==> config.mk <==
export PLATFORM = asap7
export DESIGN_NAME = dp_group_ctrl_flat
export DESIGN_NICKNAME = d
export VERILOG_FILES = /design/src/rtl/dp_pkg.sv /design/src/rtl/dp_group_ctrl_if.sv /design/src/rtl/dp_group_ctrl.sv /design/src/flat_wrapper.sv
export SDC_FILE = /design/constraint.sdc
export NUM_CORES = 1
export LEC_CHECK = 0
export BUFFER_PORTS_ARGS = -buffer_cell BUFx2_ASAP7_75t_R
export CAP_MARGIN = 20
export CORE_MARGIN = 2
export CORE_UTILIZATION = 61
export CORNER = TC
export CTS_CLUSTER_SIZE = 14
export DETAILED_ROUTE_END_ITERATION = 6
export PLACE_DENSITY = 0.87
export SLEW_MARGIN = 20
export SYNTH_ARGS = -nofsm -noshare
export SYNTH_HDL_FRONTEND = slang
export SYNTH_SLANG_ARGS = --single-unit
==> constraint.sdc <==
# times in ps, capacitances in fF
create_clock -name clk -period 485 [get_ports clk]
set_input_delay 48.5 -clock clk [delete_from_list [all_inputs] [get_ports clk]]
set_output_delay 48.5 -clock clk [all_outputs]
set_load 2 [all_outputs]
==> src/rtl/dp_pkg.sv <==
// Shared definitions for the dp_group controller and the dp_group/dp_unit tag decoders.
//   - ST_*       : controller state encodings
//   - DP_TAG_*   : dp_in_valid tag encodings ([0]=first/clear accumulator, [1]=last)
package dp_pkg;

    localparam logic [1:0] ST_IDLE  = 2'd0;
    localparam logic [1:0] ST_RUN   = 2'd1;
    localparam logic [1:0] ST_DRAIN = 2'd2;
    localparam logic [1:0] ST_DONE  = 2'd3;

    localparam logic [1:0] DP_TAG_MID   = 2'b00;
    localparam logic [1:0] DP_TAG_FIRST = 2'b01;
    localparam logic [1:0] DP_TAG_LAST  = 2'b10;

endpackage

==> src/rtl/dp_group_ctrl_if.sv <==
// Bundle of job, operand, dp_group and result signals around dp_group_ctrl.
//   slave  : controller view (accepts jobs, consumes operands, drives dp_group)
//   master : environment view (scheduler, operand buffer, result consumer)
// Signals:
//   flush                        soft abort to IDLE
//   job_valid/job_ready/job_k    job request handshake and beat count
//   job_zero                     pulse when a zero-length job was discarded
//   op_valid/op_ready            operand beat handshake
//   dp_enable/dp_in_valid        dp_group enable and first/last tag
//   res_valid/res_ready          result handshake
//   busy, stall_cnt              status and stall performance counter
interface dp_group_ctrl_if #(
    parameter int unsigned KW  = 16,
    parameter int unsigned SCW = 32
) ();

    logic           flush;
    logic           job_valid;
    logic           job_ready;
    logic [KW-1:0]  job_k;
    logic           job_zero;
    logic           op_valid;
    logic           op_ready;
    logic           dp_enable;
    logic [1:0]     dp_in_valid;
    logic           res_valid;
    logic           res_ready;
    logic           busy;
    logic [SCW-1:0] stall_cnt;

    modport slave (
        input  flush, job_valid, job_k, op_valid, res_ready,
        output job_ready, job_zero, op_ready, dp_enable, dp_in_valid,
               res_valid, busy, stall_cnt
    );

    modport master (
        output flush, job_valid, job_k, op_valid, res_ready,
        input  job_ready, job_zero, op_ready, dp_enable, dp_in_valid,
               res_valid, busy, stall_cnt
    );

endinterface

==> src/rtl/dp_group_ctrl.sv <==
// Sequencer for one dp_group dot-product array: accepts a K-beat job, streams K
// operand beats into dp_group with first/last tags, waits DP_LAT cycles for the
// pipeline to settle, then holds a result strobe until accepted.
// Ports:
//   clk    clock
//   reset  synchronous active-high reset
//   bus    dp_group_ctrl_if.slave (job, operand, dp_group, result, status signals)
// job_ready, op_ready, dp_enable and dp_in_valid are combinational from state and
// inputs; res_valid, busy, job_zero and stall_cnt are registered.
module dp_group_ctrl
    import dp_pkg::*;
#(
    parameter int unsigned KW     = 16,
    parameter int unsigned DP_LAT = 3,
    parameter int unsigned SCW    = 32
) (
    input  logic          clk,
    input  logic          reset,
    dp_group_ctrl_if.slave bus
);

    localparam int unsigned DCW = (DP_LAT > 1) ? $clog2(DP_LAT) : 1;
    localparam logic [DCW-1:0] DRAIN_LOAD = DCW'(DP_LAT - 1);

    logic [1:0]     state_q, state_d;
    logic [KW-1:0]  rem_q, rem_d;
    logic           first_q, first_d;
    logic [DCW-1:0] drain_q, drain_d;
    logic           res_valid_q, res_valid_d;
    logic           busy_q, busy_d;
    logic           job_zero_q, job_zero_d;
    logic [SCW-1:0] stall_q, stall_d;

    logic job_ready_c;
    logic op_ready_c;
    logic beat_c;
    logic last_c;
    logic job_hs_c;

    // Handshake-side outputs; flush masks both so nothing is taken in an abort cycle.
    assign job_ready_c = (state_q == ST_IDLE) && !bus.flush;
    assign op_ready_c  = (state_q == ST_RUN) && !bus.flush;
    assign beat_c      = op_ready_c && bus.op_valid;
    assign last_c      = beat_c && (rem_q == KW'(1));
    assign job_hs_c    = job_ready_c && bus.job_valid;

    assign bus.job_ready   = job_ready_c;
    assign bus.op_ready    = op_ready_c;
    assign bus.dp_enable   = beat_c;
    assign bus.dp_in_valid = beat_c ? ((first_q ? DP_TAG_FIRST : DP_TAG_MID) |
                                       (last_c  ? DP_TAG_LAST  : DP_TAG_MID))
                                    : DP_TAG_MID;
    assign bus.res_valid   = res_valid_q;
    assign bus.busy        = busy_q;
    assign bus.job_zero    = job_zero_q;
    assign bus.stall_cnt   = stall_q;

    // Next-state and counter logic
    always_comb begin
        state_d    = state_q;
        rem_d      = rem_q;
        first_d    = first_q;
        drain_d    = drain_q;
        stall_d    = stall_q;
        job_zero_d = 1'b0;

        case (state_q)
            ST_IDLE: begin
                if (job_hs_c) begin
                    if (bus.job_k != '0) begin
                        rem_d   = bus.job_k;
                        first_d = 1'b1;
                        state_d = ST_RUN;
                    end else begin
                        job_zero_d = 1'b1;
                    end
                end
            end
            ST_RUN: begin
                if (op_ready_c && !bus.op_valid && (stall_q != '1)) begin
                    stall_d = stall_q + SCW'(1);
                end
                if (beat_c) begin
                    first_d = 1'b0;
                    rem_d   = rem_q - KW'(1);
                    if (last_c) begin
                        // DRAIN covers DP_LAT-1 cycles so res_valid rises DP_LAT after the last beat
                        drain_d = DRAIN_LOAD;
                        state_d = (DRAIN_LOAD == '0) ? ST_DONE : ST_DRAIN;
                    end
                end
            end
            ST_DRAIN: begin
                drain_d = drain_q - DCW'(1);
                if (drain_q <= DCW'(1)) begin
                    state_d = ST_DONE;
                end
            end
            ST_DONE: begin
                if (bus.res_ready) begin
                    state_d = ST_IDLE;
                end
            end
            default: state_d = ST_IDLE;
        endcase

        // Abort: drop the job, keep the stall statistics
        if (bus.flush) begin
            state_d = ST_IDLE;
            first_d = 1'b0;
            drain_d = '0;
        end
    end

    assign res_valid_d = (state_d == ST_DONE);
    assign busy_d      = (state_d != ST_IDLE);

    // State and output registers
    always_ff @(posedge clk) begin
        if (reset) begin
            state_q     <= ST_IDLE;
            rem_q       <= '0;
            first_q     <= 1'b0;
            drain_q     <= '0;
            res_valid_q <= 1'b0;
            busy_q      <= 1'b0;
            job_zero_q  <= 1'b0;
            stall_q     <= '0;
        end else begin
            state_q     <= state_d;
            rem_q       <= rem_d;
            first_q     <= first_d;
            drain_q     <= drain_d;
            res_valid_q <= res_valid_d;
            busy_q      <= busy_d;
            job_zero_q  <= job_zero_d;
            stall_q     <= stall_d;
        end
    end

endmodule
==> src/flat_wrapper.sv <==
// flat-port wrapper written by rule: the top's interface ports become plain ports
module dp_group_ctrl_flat import dp_pkg::*;
#(
    parameter int unsigned KW     = 16,
    parameter int unsigned DP_LAT = 3,
    parameter int unsigned SCW    = 32
)
  (clk, reset, bus_flush, bus_job_valid, bus_job_k, bus_op_valid, bus_res_ready, bus_job_ready, bus_job_zero, bus_op_ready, bus_dp_enable, bus_dp_in_valid, bus_res_valid, bus_busy, bus_stall_cnt);
  dp_group_ctrl_if #(.KW(KW), .SCW(SCW)) bus_i ();
  input  logic clk;
  input  logic reset;
  input wire logic [$bits(bus_i.flush)-1:0] bus_flush;
  input wire logic [$bits(bus_i.job_valid)-1:0] bus_job_valid;
  input wire logic [$bits(bus_i.job_k)-1:0] bus_job_k;
  input wire logic [$bits(bus_i.op_valid)-1:0] bus_op_valid;
  input wire logic [$bits(bus_i.res_ready)-1:0] bus_res_ready;
  output wire logic [$bits(bus_i.job_ready)-1:0] bus_job_ready;
  output wire logic [$bits(bus_i.job_zero)-1:0] bus_job_zero;
  output wire logic [$bits(bus_i.op_ready)-1:0] bus_op_ready;
  output wire logic [$bits(bus_i.dp_enable)-1:0] bus_dp_enable;
  output wire logic [$bits(bus_i.dp_in_valid)-1:0] bus_dp_in_valid;
  output wire logic [$bits(bus_i.res_valid)-1:0] bus_res_valid;
  output wire logic [$bits(bus_i.busy)-1:0] bus_busy;
  output wire logic [$bits(bus_i.stall_cnt)-1:0] bus_stall_cnt;
  assign bus_i.flush = bus_flush;
  assign bus_i.job_valid = bus_job_valid;
  assign bus_i.job_k = bus_job_k;
  assign bus_i.op_valid = bus_op_valid;
  assign bus_i.res_ready = bus_res_ready;
  assign bus_job_ready = bus_i.job_ready;
  assign bus_job_zero = bus_i.job_zero;
  assign bus_op_ready = bus_i.op_ready;
  assign bus_dp_enable = bus_i.dp_enable;
  assign bus_dp_in_valid = bus_i.dp_in_valid;
  assign bus_res_valid = bus_i.res_valid;
  assign bus_busy = bus_i.busy;
  assign bus_stall_cnt = bus_i.stall_cnt;
  dp_group_ctrl #(.KW(KW), .DP_LAT(DP_LAT), .SCW(SCW)) u_core (.clk(clk), .reset(reset), .bus(bus_i));
endmodule
Yosys cells after proc, flatten, opt, wreduce, memory -nomap -nowiden:

Cells that the tools add are included.

* register bits after elaboration: 56
* logic and storage cells: 67
* input bits: 22

* order comparisons: 1
* reductions and logical operators: 19
* bitwise operators: 3
* $add $sub $neg: 3
* eq/ne operators: 10
* mux-type cells: 23

Operators with widths (number)
* 16-bit two-way mux: 3
* 32-bit by 1-bit adder with 32-bit output, second input constant: 1
* 32-bit inequality test, second input constant: 1
* 16-bit case mux with 2 select lines: 1
* 2-bit two-way mux: 11
* 16-bit by 1-bit == test with 1-bit output, second input constant: 1
* 16-bit nonzero test: 1
* 16-bit by 1-bit subtractor with 16-bit output, second input constant: 1
* 2-bit case mux with 4 select lines: 1
* 1-bit logical AND: 7
* 2-bit == test, second input constant: 3
* 2-bit by 1-bit inequality test with 1-bit output, second input constant: 3
* 2-bit nonzero test: 3
* 1-bit two-way mux: 5
* 2-bit case mux with 2 select lines: 1
* 4-bit AND reduction: 1
* 3-bit AND reduction: 1
* 3-bit OR reduction: 1
* 2-bit by 1-bit == test with 1-bit output, second input constant: 1
* 2-bit by 1-bit <= comparator with 1-bit output, second input constant: 1
* 1-bit zero test: 2
* 2-bit zero test: 1
* 2-bit inequality test, second input constant: 1
* 1-bit inverter: 2
* other kinds (5): 5

Longest topological paths before layout:

Gate-level depths: netlist of the first run.

* depth after elaboration: 9
* mapped depth: 8

Worst setup path after synthesis of the first run:

Ideal clock, no wire load.

* kind: register -> register
* from: reg u_core.stall_q[2], in the netlist u_core.bus.stall_cnt[2]
* to: reg u_core.stall_q[27], in the netlist u_core.bus.stall_cnt[27]
* stages on the path, launching flop included: 7
* clock period less this slack: 295.4 ps
* setup slack: 189.6 ps
* buffers on the path: 1
* required time: 464.1 ps
* data arrival time: 274.5 ps
* cells stage by stage: DFFHQNx1 > OR3x1 > OR3x1 > BUFx6f > OR5x1 > OR4x1 > AOI21x1

* cells in the longest elaborated chain, start to end: 3

Ends and longest elaborated chain
* start, declared: line dp_group_ctrl.sv:32 `logic [SCW-1:0] stall_q, stall_d;`
* start signal, assigned: line dp_group_ctrl.sv:137 `stall_q <= stall_d;`
* parallel branches: the longest is 3 deep, another holds 32-bit by 1-bit adder with 32-bit output

Several ways; the timed one is not identified.
A chain may end at the register's enable or synchronous reset.

Final worst setup path of the first run:

* from: reg u_core.state_q[0]
* to: reg u_core.rem_q[7]

* cells in the longest elaborated chain, start to end: 5

Ends and longest elaborated chain
* start, declared: line dp_group_ctrl.sv:25 `logic [1:0] state_q, state_d;`
* start signal, assigned: line dp_group_ctrl.sv:130 `state_q <= state_d;`
* 2-bit by 1-bit == test with 1-bit output or 2-bit zero test (tied branches): line dp_group_ctrl.sv:42, dp_group_ctrl.sv:67, dp_group_ctrl.sv:41
* 1-bit logical AND, on equally long branches: line dp_group_ctrl.sv:42, dp_group_ctrl.sv:41
* 1-bit logical AND, on equally long branches: line dp_group_ctrl.sv:43, dp_group_ctrl.sv:45
* 2-bit by 1-bit inequality test with 1-bit output (no line)
* 4-bit AND reduction (no line)
* end signal, assigned: line dp_group_ctrl.sv:131 `rem_q <= rem_d;`
* end, declared: line dp_group_ctrl.sv:26 `logic [KW-1:0] rem_q, rem_d;`

Several ways; a longest one is shown, not always the timed one.

==> out/qor.yml, run 1 <==
timing:
  min_period_over_period_pct: 79.2
  fin_worst_skew_ps: 6.79
  maxSlewViolCount: 0
  fin_tns_setup_ps: 0
  hold_violations: 0
  worst_slew_pin_slew_ps: 222
  rsz0062_at_grt: "false"
  slew_headroom_pct: 30.5
  setup_viol: 0
  clock.fmax_ghz: 2.60
  period_minus_slack_ps: 384
outcome:
  outcome: "complete, no violations"
pwr:
  cellPowerDensity_mw_per_mm2: 4890
  ir_drop_uv: 1480
  leakage_nw: 47.8
  power_w: 0.000257
job:
  maxCapViolCount: 0
floorplan:
  io_pins: 62
  rows: 31
  coreArea_sq_um: 72.3
  die_area_sq_um: 162
  die_y_um: 12.7
  dieWidth_um: 12.7
  start_util_pct: 64.4
global_routing:
  track_usage_pct: 7.09
  grt_pass1_wl_mm: 1.58
  first_global_vias: 3334
  grt_max_degree: 26
  overflow: 0
cts:
  cts_setup_buffers: 0
  cts-root-buf: "BUFx2"
  clk_latency_ps: 61
  cts_tree: "built"
  cts_resized: 0
  numCtsBuffers: 5
  clk_pin_slew_ps: 50
  htree_levels: 2
  cts_sinks: 56
  hold_buffers: 0
  cts_buffer_depth: 2
yosys:
  synth.most_common_cell: "DFFHQNx1"
  synth-seq-cells: 56
  syn_nets: 401
  synth_area_leaders: "DFFHQNx1, AO21x1, AND3x1"
  netlist_top_cells_count: "DFFHQNx1, INVx1, AO21x1"
  synth_area_sq_um: 46.6
  synth.distinct_cells: 33
  ys.flop_type: "DFFHQNx1"
  synth_top_area_share_pct: 35.1
  synth-seq-area-share_pct: 35.1
  synth_area_per_cell_sq_um: 0.123
  synthArstFlopShare_pct: 0
  netlist_instances: 379
  ys_warn_count: 1
  synth_top_area_cell: "DFFHQNx1"
route:
  num_vias: 3767
  routed_via_density: 7.63
  post_drt_wl_per_cell_um: 1.98
  route.detailed.drc: 0
  first_pass_iters: 4
  detail_route.iter0.violations: 144
  ant_nets: 0
  totalWireLength_um: 979
setup_path:
  crit_family: "compound AO/OA/AOI/OAI gates"
  max_stage_delay_ps: 110
  cp-end-kind: "register"
  crit_path_start: "u_core.state_q[0]$_SDFF_PP0_"
  worstSetupPathDepth: 6
  cp_slowest_cell: "AO21x1"
  cp.required_ps: 529
  r2r_setup_slack_ps: 101
  crit_fanout: 25
  start_kind: "register"
  crit_path_end: "u_core.rem_q[7]$_SDFFE_PP0P_"
  critical_path_class: "register to register"
  r2r_start: "u_core.state_q[0]$_SDFF_PP0_"
  rr_endpoint: "u_core.rem_q[7]$_SDFFE_PP0P_"
  reg2reg_depth: 6
  path_buf_inv: 2
  cp_cell_sequence: "INVx2 -> AND4x1 -> AO21x1 -> BUFx3 -> NAND2x1 -> AOI21x1"
  crit_arrival_ps: 428
cells_and_area:
  finish.instance_area_sq_um: 52.5
  nFillCells: 416
  antenna-diode-count: 0
  fin_nets: 453
  drive_above_1_share_pct: 30.6
  syn_to_final_growth_pct: 12.7
placement:
  place.port_buffers: 61
  placedInstanceArea_sq_um: 51.5
  dp_hpwl_um: 754
  gp_congestion: 0.554
worst_hold_path:
  min_path_type: "primary input to register"
registers in the layout (all words and copies together) (netlist names):
name	flops
u_core.first_q	1
u_core.bus.res_valid	1
u_core.bus.busy	1
u_core.bus.stall_cnt	32
u_core.bus.job_zero	1
u_core.drain_q	2
u_core.state_q	2
u_core.rem_q	16
per-stage QoR:
stage	utilization [%]	hold WS (ps)	instances	worst slack [ps]
global placement	71.2	55.9	486	126
global route	72.6	10.9	494	90.4
detailed placement	71.2	56.8	486	118
floorplan	-	53.8	379	190
finish	72.6	13.2	494	101
CTS	72.6	10.6	494	105
layout by cell type, fill, tap and decap left out:
master and n:
AOI221x1 3, AND5x1 9, AO22x1 1, INVx5 1, AOI21x1 14, OA21x2 13
BUFx3 3, OR5x2 1, OR4x2 5, DFFHQNx1 56, XNOR2x2 1, OR3x1 24
NOR3x1 1, AND3x1 26, AO21x1 31, OA211x2 12, BUFx24 1, AO31x2 4
AND3x2 1, NOR2x1 17, OAI21x1 16, INVx2 1, NAND2x1 8, OR4x1 16
AND2x2 16, OR2x4 2, OR2x2 4, INVx1 48, AO32x1 9, AOI211x1 3
AND4x1 12, OAI22x1 1, OR5x1 5, BUFx2 67
power by group:
part | total [W] | switching [W] | internal, W
clock network | 0.0000796 | 0.0000451 | 0.0000344
logic | 0.0000342 | 0.0000185 | 0.0000157
registers | 0.000143 | 0.00000368 | 0.000139
worst reg2reg max path, stage by stage, from the launching register on:
cell and delay [ps]:
DFFHQNx1 83, INVx2 36, AND4x1 56, AO21x1 111
BUFx3 58, NAND2x1 13, AOI21x1 11
metal layers:
layer / routed length, um / global-route usage (%) / up-vias
M7: 0 / 0 / -
M6: 0 / 0 / 0
M5: 25 / 1.52 / 0
M4: 109 / 2.40 / 38
M3: 482 / 14.5 / 260
M2: 361 / 15.9 / 1982
M1: - / - / 1487
worst min-delay path by stage:
stage               slack, ps                                   from                                    end  cells past startpoint
global route               11                          bus_res_ready        u_core.bus.res_valid$_SDFF_PP0_                      3
finish                     13                          bus_res_ready        u_core.bus.res_valid$_SDFF_PP0_                      3
detailed placement         57  u_core.bus.stall_cnt[31]$_SDFFE_PP0P_  u_core.bus.stall_cnt[31]$_SDFFE_PP0P_                      1
CTS                        11                          bus_res_ready        u_core.bus.res_valid$_SDFF_PP0_                      3
global placement           56  u_core.bus.stall_cnt[31]$_SDFFE_PP0P_  u_core.bus.stall_cnt[31]$_SDFFE_PP0P_                      1
floorplan                  54  u_core.bus.stall_cnt[31]$_SDFFE_PP0P_  u_core.bus.stall_cnt[31]$_SDFFE_PP0P_                      1
logic make-up (layout without fill, tap and decap cells):
logic type	count (synthesis)	in the layout	share of synthesized area (%)
simple gates	147	147	30.1
flops	56	56	35.1
compound gates	107	107	26.5
buf+inv	68	121	7.99
xor+xnor	1	1	0.345
final cells by class:
type / count / area [sq um] / share of cell area, %
Clock inverter: 1 / 0.102 / 0.194
Tap cell: 62 / 1.81 / 3.44
Timing Repair Buffer: 64 / 4.71 / 8.97
Multi-Input combinational cell: 255 / 26.5 / 50.5
Sequential cell: 56 / 16.3 / 31.1
Inverter: 49 / 2.16 / 4.11
Clock buffer: 7 / 0.875 / 1.67
Note: power is estimated with default switching activity, not from simulation.
==> run 2: changes to the inputs <==
Settings changed: ABC_AREA from default to 1, CORE_UTILIZATION 61 to 53, PLACE_DENSITY 0.87 to 0.79.
Clock period 485 ps to 350 ps, I/O delays scaled along.
==> out/qor.yml, run 2 <==
yosys:
  synth_area_leaders: "DFFHQNx1, NOR2x1, AOI21x1"
  synthSimpleGateAreaFrac_pct: 37.4  # +7.3 points
  synth_area_per_cell_sq_um: 0.118  # -3.6%
  ys_warn_count: 1  # unchanged
  netlist_instances: 464  # +22%
  synth.most_common_cell: "NOR2x1"
  synth_comb_area_leader: "simple AND/OR/NAND/NOR gates"
  synth-seq-cells: 56  # unchanged
  synth-seq-area-share_pct: 29.7  # -5.4 points
  synth.distinct_cells: 35  # +6.1%
  synthAdderAreaFrac_pct: 0  # unchanged
  synth_area_sq_um: 55.0  # +18%
  ys.flop_type: "DFFHQNx1"
  netlist_top_cells_count: "NOR2x1, DFFHQNx1, INVx1"
  synth_top_area_cell: "DFFHQNx1"
  synthXorXnorAreaFrac_pct: 1.46  # +1.1 points
  synthArstFlopShare_pct: 0  # unchanged
  syn_nets: 486  # +21%
  synth_top_area_share_pct: 29.7  # -5.4 points
  synth_compound_area_share_pct: 22.1  # -4.4 points
setup_path:
  crit_fanout: 5  # -80%
  start_kind: "register"
  r2r_start: "u_core.bus.stall_cnt[5]$_SDFFE_PP0P_"
  critical_path_class: "register to output pin"
  cp.required_ps: 315  # -214 ps
  reg2reg_depth: 9  # +3
  rr_endpoint: "u_core.bus.stall_cnt[20]$_SDFFE_PP0P_"
  crit_arrival_ps: 300  # -128 ps
  cp-end-kind: "output pin"
  r2r_setup_slack_ps: 31  # -70 ps
floorplan:
  rows: 37  # +19%
  io_pins: 62  # unchanged
  start_util_pct: 54.5  # -9.9 points
  coreArea_sq_um: 101  # +39%
  dieWidth_um: 14.2  # +11%
  die_y_um: 14.2  # +11%
  die_area_sq_um: 201  # +24%
placement:
  gp_congestion: 0.537  # -3.0%
  dp_hpwl_um: 848  # +13%
  placedInstanceArea_sq_um: 60.4  # +17%
  place.port_buffers: 61  # unchanged
  preCtsSetupSlack_ps: 37.2  # -80.9 ps
route:
  first_pass_iters: 4  # unchanged
  detail_route.iter0.violations: 60  # -58%
  routed_via_density: 6.46  # -15%
  route.detailed.drc: 0  # unchanged
  num_vias: 3889  # +3.2%
  totalWireLength_mm: 1.05  # +6.7%
  post_drt_wl_per_cell_um: 1.74  # -12%
  ant_nets: 0  # unchanged
global_routing:
  m3_usage_pct: 13.4  # -1.1 points
  grt_pass1_wl_mm: 1.71  # +8.5%
  grt_max_degree: 38  # +46%
  grtUsagem4_pct: 2.25  # -0.15 points
  overflow: 0  # unchanged
  grt-busiest-layer: "M2"
  grt.m2_usage_pct: 13.8  # -2.1 points
  first_global_vias: 3757  # +13%
  track_usage_pct: 6.38  # -0.71 points
cells_and_area:
  syn_to_final_growth_pct: 11.8
  antenna-diode-count: 0  # unchanged
  largest_register_ffs: 32  # unchanged
  drive_above_1_share_pct: 33.9  # +3.3 points
  fin_nets: 549  # +21%
  final_cell_mix: "NOR2x1, BUFx2, DFFHQNx1"
  finish.instance_area_sq_um: 61.4  # +17%
timing:
  setup_viol: 0  # unchanged
  fin_ws_ps: 14.9  # -86.0 ps
  clock.fmax_ghz: 2.98
  maxSlewViolCount: 0  # unchanged
  fin_tns_setup_ps: 0  # unchanged
  period_minus_slack_ps: 335
  fin_hold_ws_ps: 2.91  # -10.3 ps
  min_period_over_period_pct: 95.7
  fin_worst_skew_ps: 9.82  # +3.03 ps
  rsz0062_at_grt: "false"
  worst_slew_pin_slew_ps: 99.4  # -123 ps
  hold_violations: 0  # unchanged
  slew_headroom_pct: 68.9  # +38 points
cts:
  clk_pin_slew_ps: 55  # +5 ps
  cts-root-buf: "BUFx2"
  cts_sinks: 56  # unchanged
  cts_buffer_depth: 2  # unchanged
  cts_tree: "built"
  htree_levels: 2  # unchanged
  clk_latency_ps: 65  # +4 ps
  numCtsBuffers: 5  # unchanged
worst_hold_path:
  min_to: "u_core.rem_q[2]$_SDFFE_PP0P_"
  min_from: "bus_job_k[2]"
  whs_path_depth: 4  # +1
  min_path_type: "primary input to register"
pwr:
  ir_drop_uv: 2270  # +54%
  cellPowerDensity_mw_per_mm2: 5970  # +22%
  power_w: 0.000367  # +43%
  leakage_nw: 53.5  # +12%
job:
  maxCapViolCount: 0  # unchanged
outcome:
  outcome: "complete, no violations"
==> run 2: cell count changes after synthesis, moves of 8 or more <==
cell     previous run  this run
OR4x1              16         2
OR3x1              24         5
NAND2x1             8        37
OA211x2            12         0
NAND2x2             0         8
AOI21x1            14        40
NOR2x1             17        68
AND2x2             16        36
AND5x1              9         1
AO32x1              9         1
AND3x1             26        18
NOR2x2              0         9
==> run 2: layout make-up <==
class,instances,area [sq um]
multi-input combinational,325,33.5
inverter,66,3.09
clock buffer,6,0.569
clock inverter,2,0.219
timing repair buffer,73,5.53
fill,565,39.5
tap,74,2.16
sequential,56,16.3
==> run 2: repair_timing <==
item	in CTS	in global routing
setup buffers	0	1
gates resized for setup	0	1
hold endpoints to repair	0	2
hold buffers	0	2
setup endpoints to repair	0	1
==> run 2: power by group <==
group	total (W)	leakage, nW	switching [W]	internal [W]
Sequential	0.000198	12.3	0.00000466	0.000194
Clock	0.0000981	0.929	0.0000671	0.0000310
Combinational	0.0000702	40.2	0.0000398	0.0000303
Total	0.000367	53.5	0.000112	0.000255
==> run 2: kinds of logic after synthesis <==
logic type | count (synthesis)
and+or+nand+nor | 207
DFF | 56
AOI/OAI and AO/OA | 113
xor gates and xnor gates | 5
buffers and inverters | 83
==> run 2: metal layers <==
metal / vias to the layer above / share of wire (%) / routed length (um)
M7: - / 0 / 0
M6: 0 / 0 / 0
M5: 0 / 3.2 / 33
M4: 32 / 9.3 / 97
M3: 179 / 50 / 518
M2: 2069 / 38 / 396
M1: 1609 / - / -
==> run 2: through the flow <==
stage / util, % / instances
global route: 60.9 / 602
floorplan: - / 464
global placement: 59.8 / 591
detailed placement: 59.8 / 591
finish: 60.9 / 602
CTS: 60.6 / 599
==> run 2: critical path, stage by stage (launching register included) <==
cell,delay [ps]
DFFHQNx1,70
INVx2,19
AND2x2,26
AND3x2,37
INVx1,19
OR3x1,32
INVx1,12
BUFx2,23
==> run 2: worst max-delay path by stage <==
stage	from	endpoint	slack, ps	depth (start not counted)
after floorplan	u_core.bus.stall_cnt[5]$_SDFFE_PP0P_	u_core.bus.stall_cnt[31]$_SDFFE_PP0P_	66	10
after global placement	u_core.bus.stall_cnt[5]$_SDFFE_PP0P_	u_core.bus.stall_cnt[16]$_SDFFE_PP0P_	42	10
after detailed placement	u_core.bus.stall_cnt[5]$_SDFFE_PP0P_	u_core.bus.stall_cnt[16]$_SDFFE_PP0P_	37	10
after CTS	u_core.state_q[0]$_SDFF_PP0_	bus_dp_in_valid[1]	0.02	7
after global routing	u_core.state_q[0]$_SDFF_PP0_	bus_dp_in_valid[1]	2	7
final	u_core.state_q[0]$_SDFF_PP0_	bus_dp_in_valid[1]	15	7
==> run 3: changes to the inputs <==
Settings changed: ABC_AREA 1 to 0, CORE_UTILIZATION 53 to 51, PLACE_DENSITY 0.79 to 0.78, SETUP_SLACK_MARGIN from default to 15.0.
==> out/qor.yml, run 3 (synthesis results as in run 1) <==
setup_path:
  cp_cell_sequence: "OR3x1 -> OR3x1 -> OR5x1 -> OR4x1 -> AOI21x1"
  cp-end-kind: "register"
  r2r_setup_slack_ps: 32  # about the same
  r2r_start: "u_core.bus.stall_cnt[2]$_SDFFE_PP0P_"
  max_stage_delay_ps: 76  # +6 ps
  reg2reg_depth: 5  # -4
  crit_family: "simple AND/OR/NAND/NOR gates"
  cp.required_ps: 395  # +80 ps
  cp_slowest_cell: "DFFHQNx1"
  start_kind: "register"
  cp_common_cell: "OR3x1"
  crit_arrival_ps: 363  # +63 ps
  rr_endpoint: "u_core.bus.stall_cnt[27]$_SDFFE_PP0P_"
  crit_fanout: 10  # +5
  path_buf_inv: 0  # -4
  critical_path_class: "register to register"
timing:
  fin_tns_setup_ps: 0  # unchanged
  maxSlewViolCount: 0  # unchanged
  fin_ws_ps: 31.8  # +16.9 ps
  fin_worst_skew_ps: 6.51  # -3.31 ps
  clock.fmax_ghz: 3.14  # +5.3%
  rsz0062_at_grt: "false"
  slew_headroom_pct: 53.6  # -15 points
  min_period_over_period_pct: 90.9  # -4.8 points
  setup_viol: 0  # unchanged
  period_minus_slack_ps: 318  # -16.9 ps
  worst_slew_pin_slew_ps: 148  # +48.9 ps
  hold_violations: 0  # unchanged
cts:
  cts-root-buf: "BUFx2"
  cts_setup_buffers: 0  # unchanged
  cts_buffer_depth: 2  # unchanged
  clk_latency_ps: 60  # -6 ps
  htree_levels: 2  # unchanged
  cts_sinks: 56  # unchanged
  cts_tree: "built"
  clk_pin_slew_ps: 47  # -9 ps
  numCtsBuffers: 5  # unchanged
global_routing:
  grtUsagem4_pct: 2.32  # +0.062 points
  m3_usage_pct: 13.4  # about the same
  track_usage_pct: 6.58  # +0.20 points
  grt_max_degree: 26  # -32%
  first_global_vias: 3450  # -8.2%
  grt_pass1_wl_mm: 1.62  # -5.4%
  grt.m2_usage_pct: 14.5  # +0.76 points
  overflow: 0  # unchanged
  grt-busiest-layer: "M2"
route:
  detail_route.iter0.violations: 74  # +23%
  totalWireLength_mm: 1.01  # -3.3%
  wl_m2_um: 384  # -3.0%
  wl_m4_um: 97  # unchanged
  num_vias: 3824  # -1.7%
  route.detailed.drc: 0  # unchanged
  first_pass_iters: 3  # -1
  post_drt_wl_per_cell_um: 1.97  # +13%
  m3_length_um: 499  # -3.7%
  routed_via_density: 7.45  # +15%
  ant_nets: 0  # unchanged
floorplan:
  start_util_pct: 53.7  # -0.81 points
  rows: 34  # -8.1%
  die_area_sq_um: 184  # -8.7%
  coreArea_sq_um: 86.8  # -14%
  dieWidth_um: 13.6  # -4.4%
  die_y_um: 13.6  # -4.4%
  io_pins: 62  # unchanged
cells_and_area:
  finalNonFillerCells: 513  # -15%
  nFillCells: 499  # -12%
  layout_commonest_cell: "BUFx2"
  multi_input_area_sq_um: 26.5  # -21%
  fin_nets: 467  # -15%
  drive_above_1_share_pct: 32.6  # -1.3 points
  largest_register_ffs: 32  # unchanged
  final_core_util_pct: 61.7  # +0.84 points
  final_cell_mix: "BUFx2, DFFHQNx1, INVx1"
  syn_to_final_growth_pct: 15.0
  antenna-diode-count: 0  # unchanged
  register_area_sq_um: 16.3  # unchanged
job:
  maxCapViolCount: 0  # unchanged
placement:
  dp_hpwl_um: 788  # -7.1%
  preCtsSetupSlack_ps: 41.6  # +4.42 ps
  place.port_buffers: 61  # unchanged
  place_inst: 505  # -15%
  gp_congestion: 0.545  # +1.5%
pwr:
  seq_power_share_pct: 59.5  # +5.4 points
  leakage_nw: 49.6  # -7.3%
  power.internal_w: 0.000245  # -4.0%
  clockPowerShare_pct: 25.9  # -0.9 points
  ir_drop_uv: 1810  # -20%
  cellPowerDensity_mw_per_mm2: 6200  # +3.8%
  power_switching_w: 0.0000870  # -22%
  pwr-share-comb_pct: 14.5  # -4.7 points
  swShare_pct: 26.2  # -4.2 points
worst_hold_path:
  whs_path_depth: 3  # -1
  min_from: "bus_job_valid"
  min_path_type: "primary input to register"
  min_to: "u_core.bus.job_zero$_SDFF_PP0_"
outcome:
  outcome: "complete, no violations"
run 3: power by group through the flow:
stage               clock [W]  sequential, W  combinational (W)
finish              0.0000860       0.000198          0.0000482
global route        0.0000934       0.000198          0.0000502
CTS                 0.0000875       0.000197          0.0000478
global placement            0       0.000206          0.0000474
floorplan                   0       0.000205          0.0000386
detailed placement          0       0.000206          0.0000477
run 3: timing repair:
action / CTS / global route
resized for setup: 0 / 0
endpoints found under the hold margin: 0 / 1
hold buffers: 0 / 1
run 3: layout make-up:
cell class	count	area share (%)
Tap cell	68	3.70
Inverter	49	4.03
Clock buffer	7	1.20
Sequential cell	56	30.5
Timing Repair Buffer	78	11.1
Multi-Input combinational cell	255	49.5
run 3: tightest hold or removal path, delay by kind of cell:
family | cells | cell delay, ps
simple gates | 2 | 39
buf+inv | 1 | 15
run 3: worst max-delay path by stage:
stage,endpoint,depth (start not counted),slack [ps],from
after floorplan,u_core.bus.stall_cnt[27]$_SDFFE_PP0P_,6,55,u_core.bus.stall_cnt[2]$_SDFFE_PP0P_
after global placement,u_core.bus.stall_cnt[27]$_SDFFE_PP0P_,5,44,u_core.bus.stall_cnt[2]$_SDFFE_PP0P_
after detailed placement,u_core.bus.stall_cnt[27]$_SDFFE_PP0P_,5,42,u_core.bus.stall_cnt[2]$_SDFFE_PP0P_
after CTS,u_core.bus.stall_cnt[27]$_SDFFE_PP0P_,5,35,u_core.bus.stall_cnt[2]$_SDFFE_PP0P_
after global routing,u_core.bus.stall_cnt[27]$_SDFFE_PP0P_,5,25,u_core.bus.stall_cnt[2]$_SDFFE_PP0P_
final,u_core.bus.stall_cnt[27]$_SDFFE_PP0P_,5,32,u_core.bus.stall_cnt[2]$_SDFFE_PP0P_
run 3: layer usage:
metal | part of all wire [%] | vias up
M2 | 38 | 2049
M1 | - | 1514
M3 | 49 | 220
M4 | 9.6 | 41
M5 | 2.9 | 0
M6 | 0 | 0
M7 | 0 | -
run 3: stage by stage:
stage | area (sq um) | total power (W) | hold slack, ps
floorplan | 46.6 | 0.000244 | 52.3
global placement | 52.8 | 0.000254 | 56.8
detailed placement | 52.8 | 0.000254 | 57.5
CTS | 53.5 | 0.000333 | 0.993
global route | 53.5 | 0.000342 | 3.93
finish | 53.5 | 0.000332 | 9.16
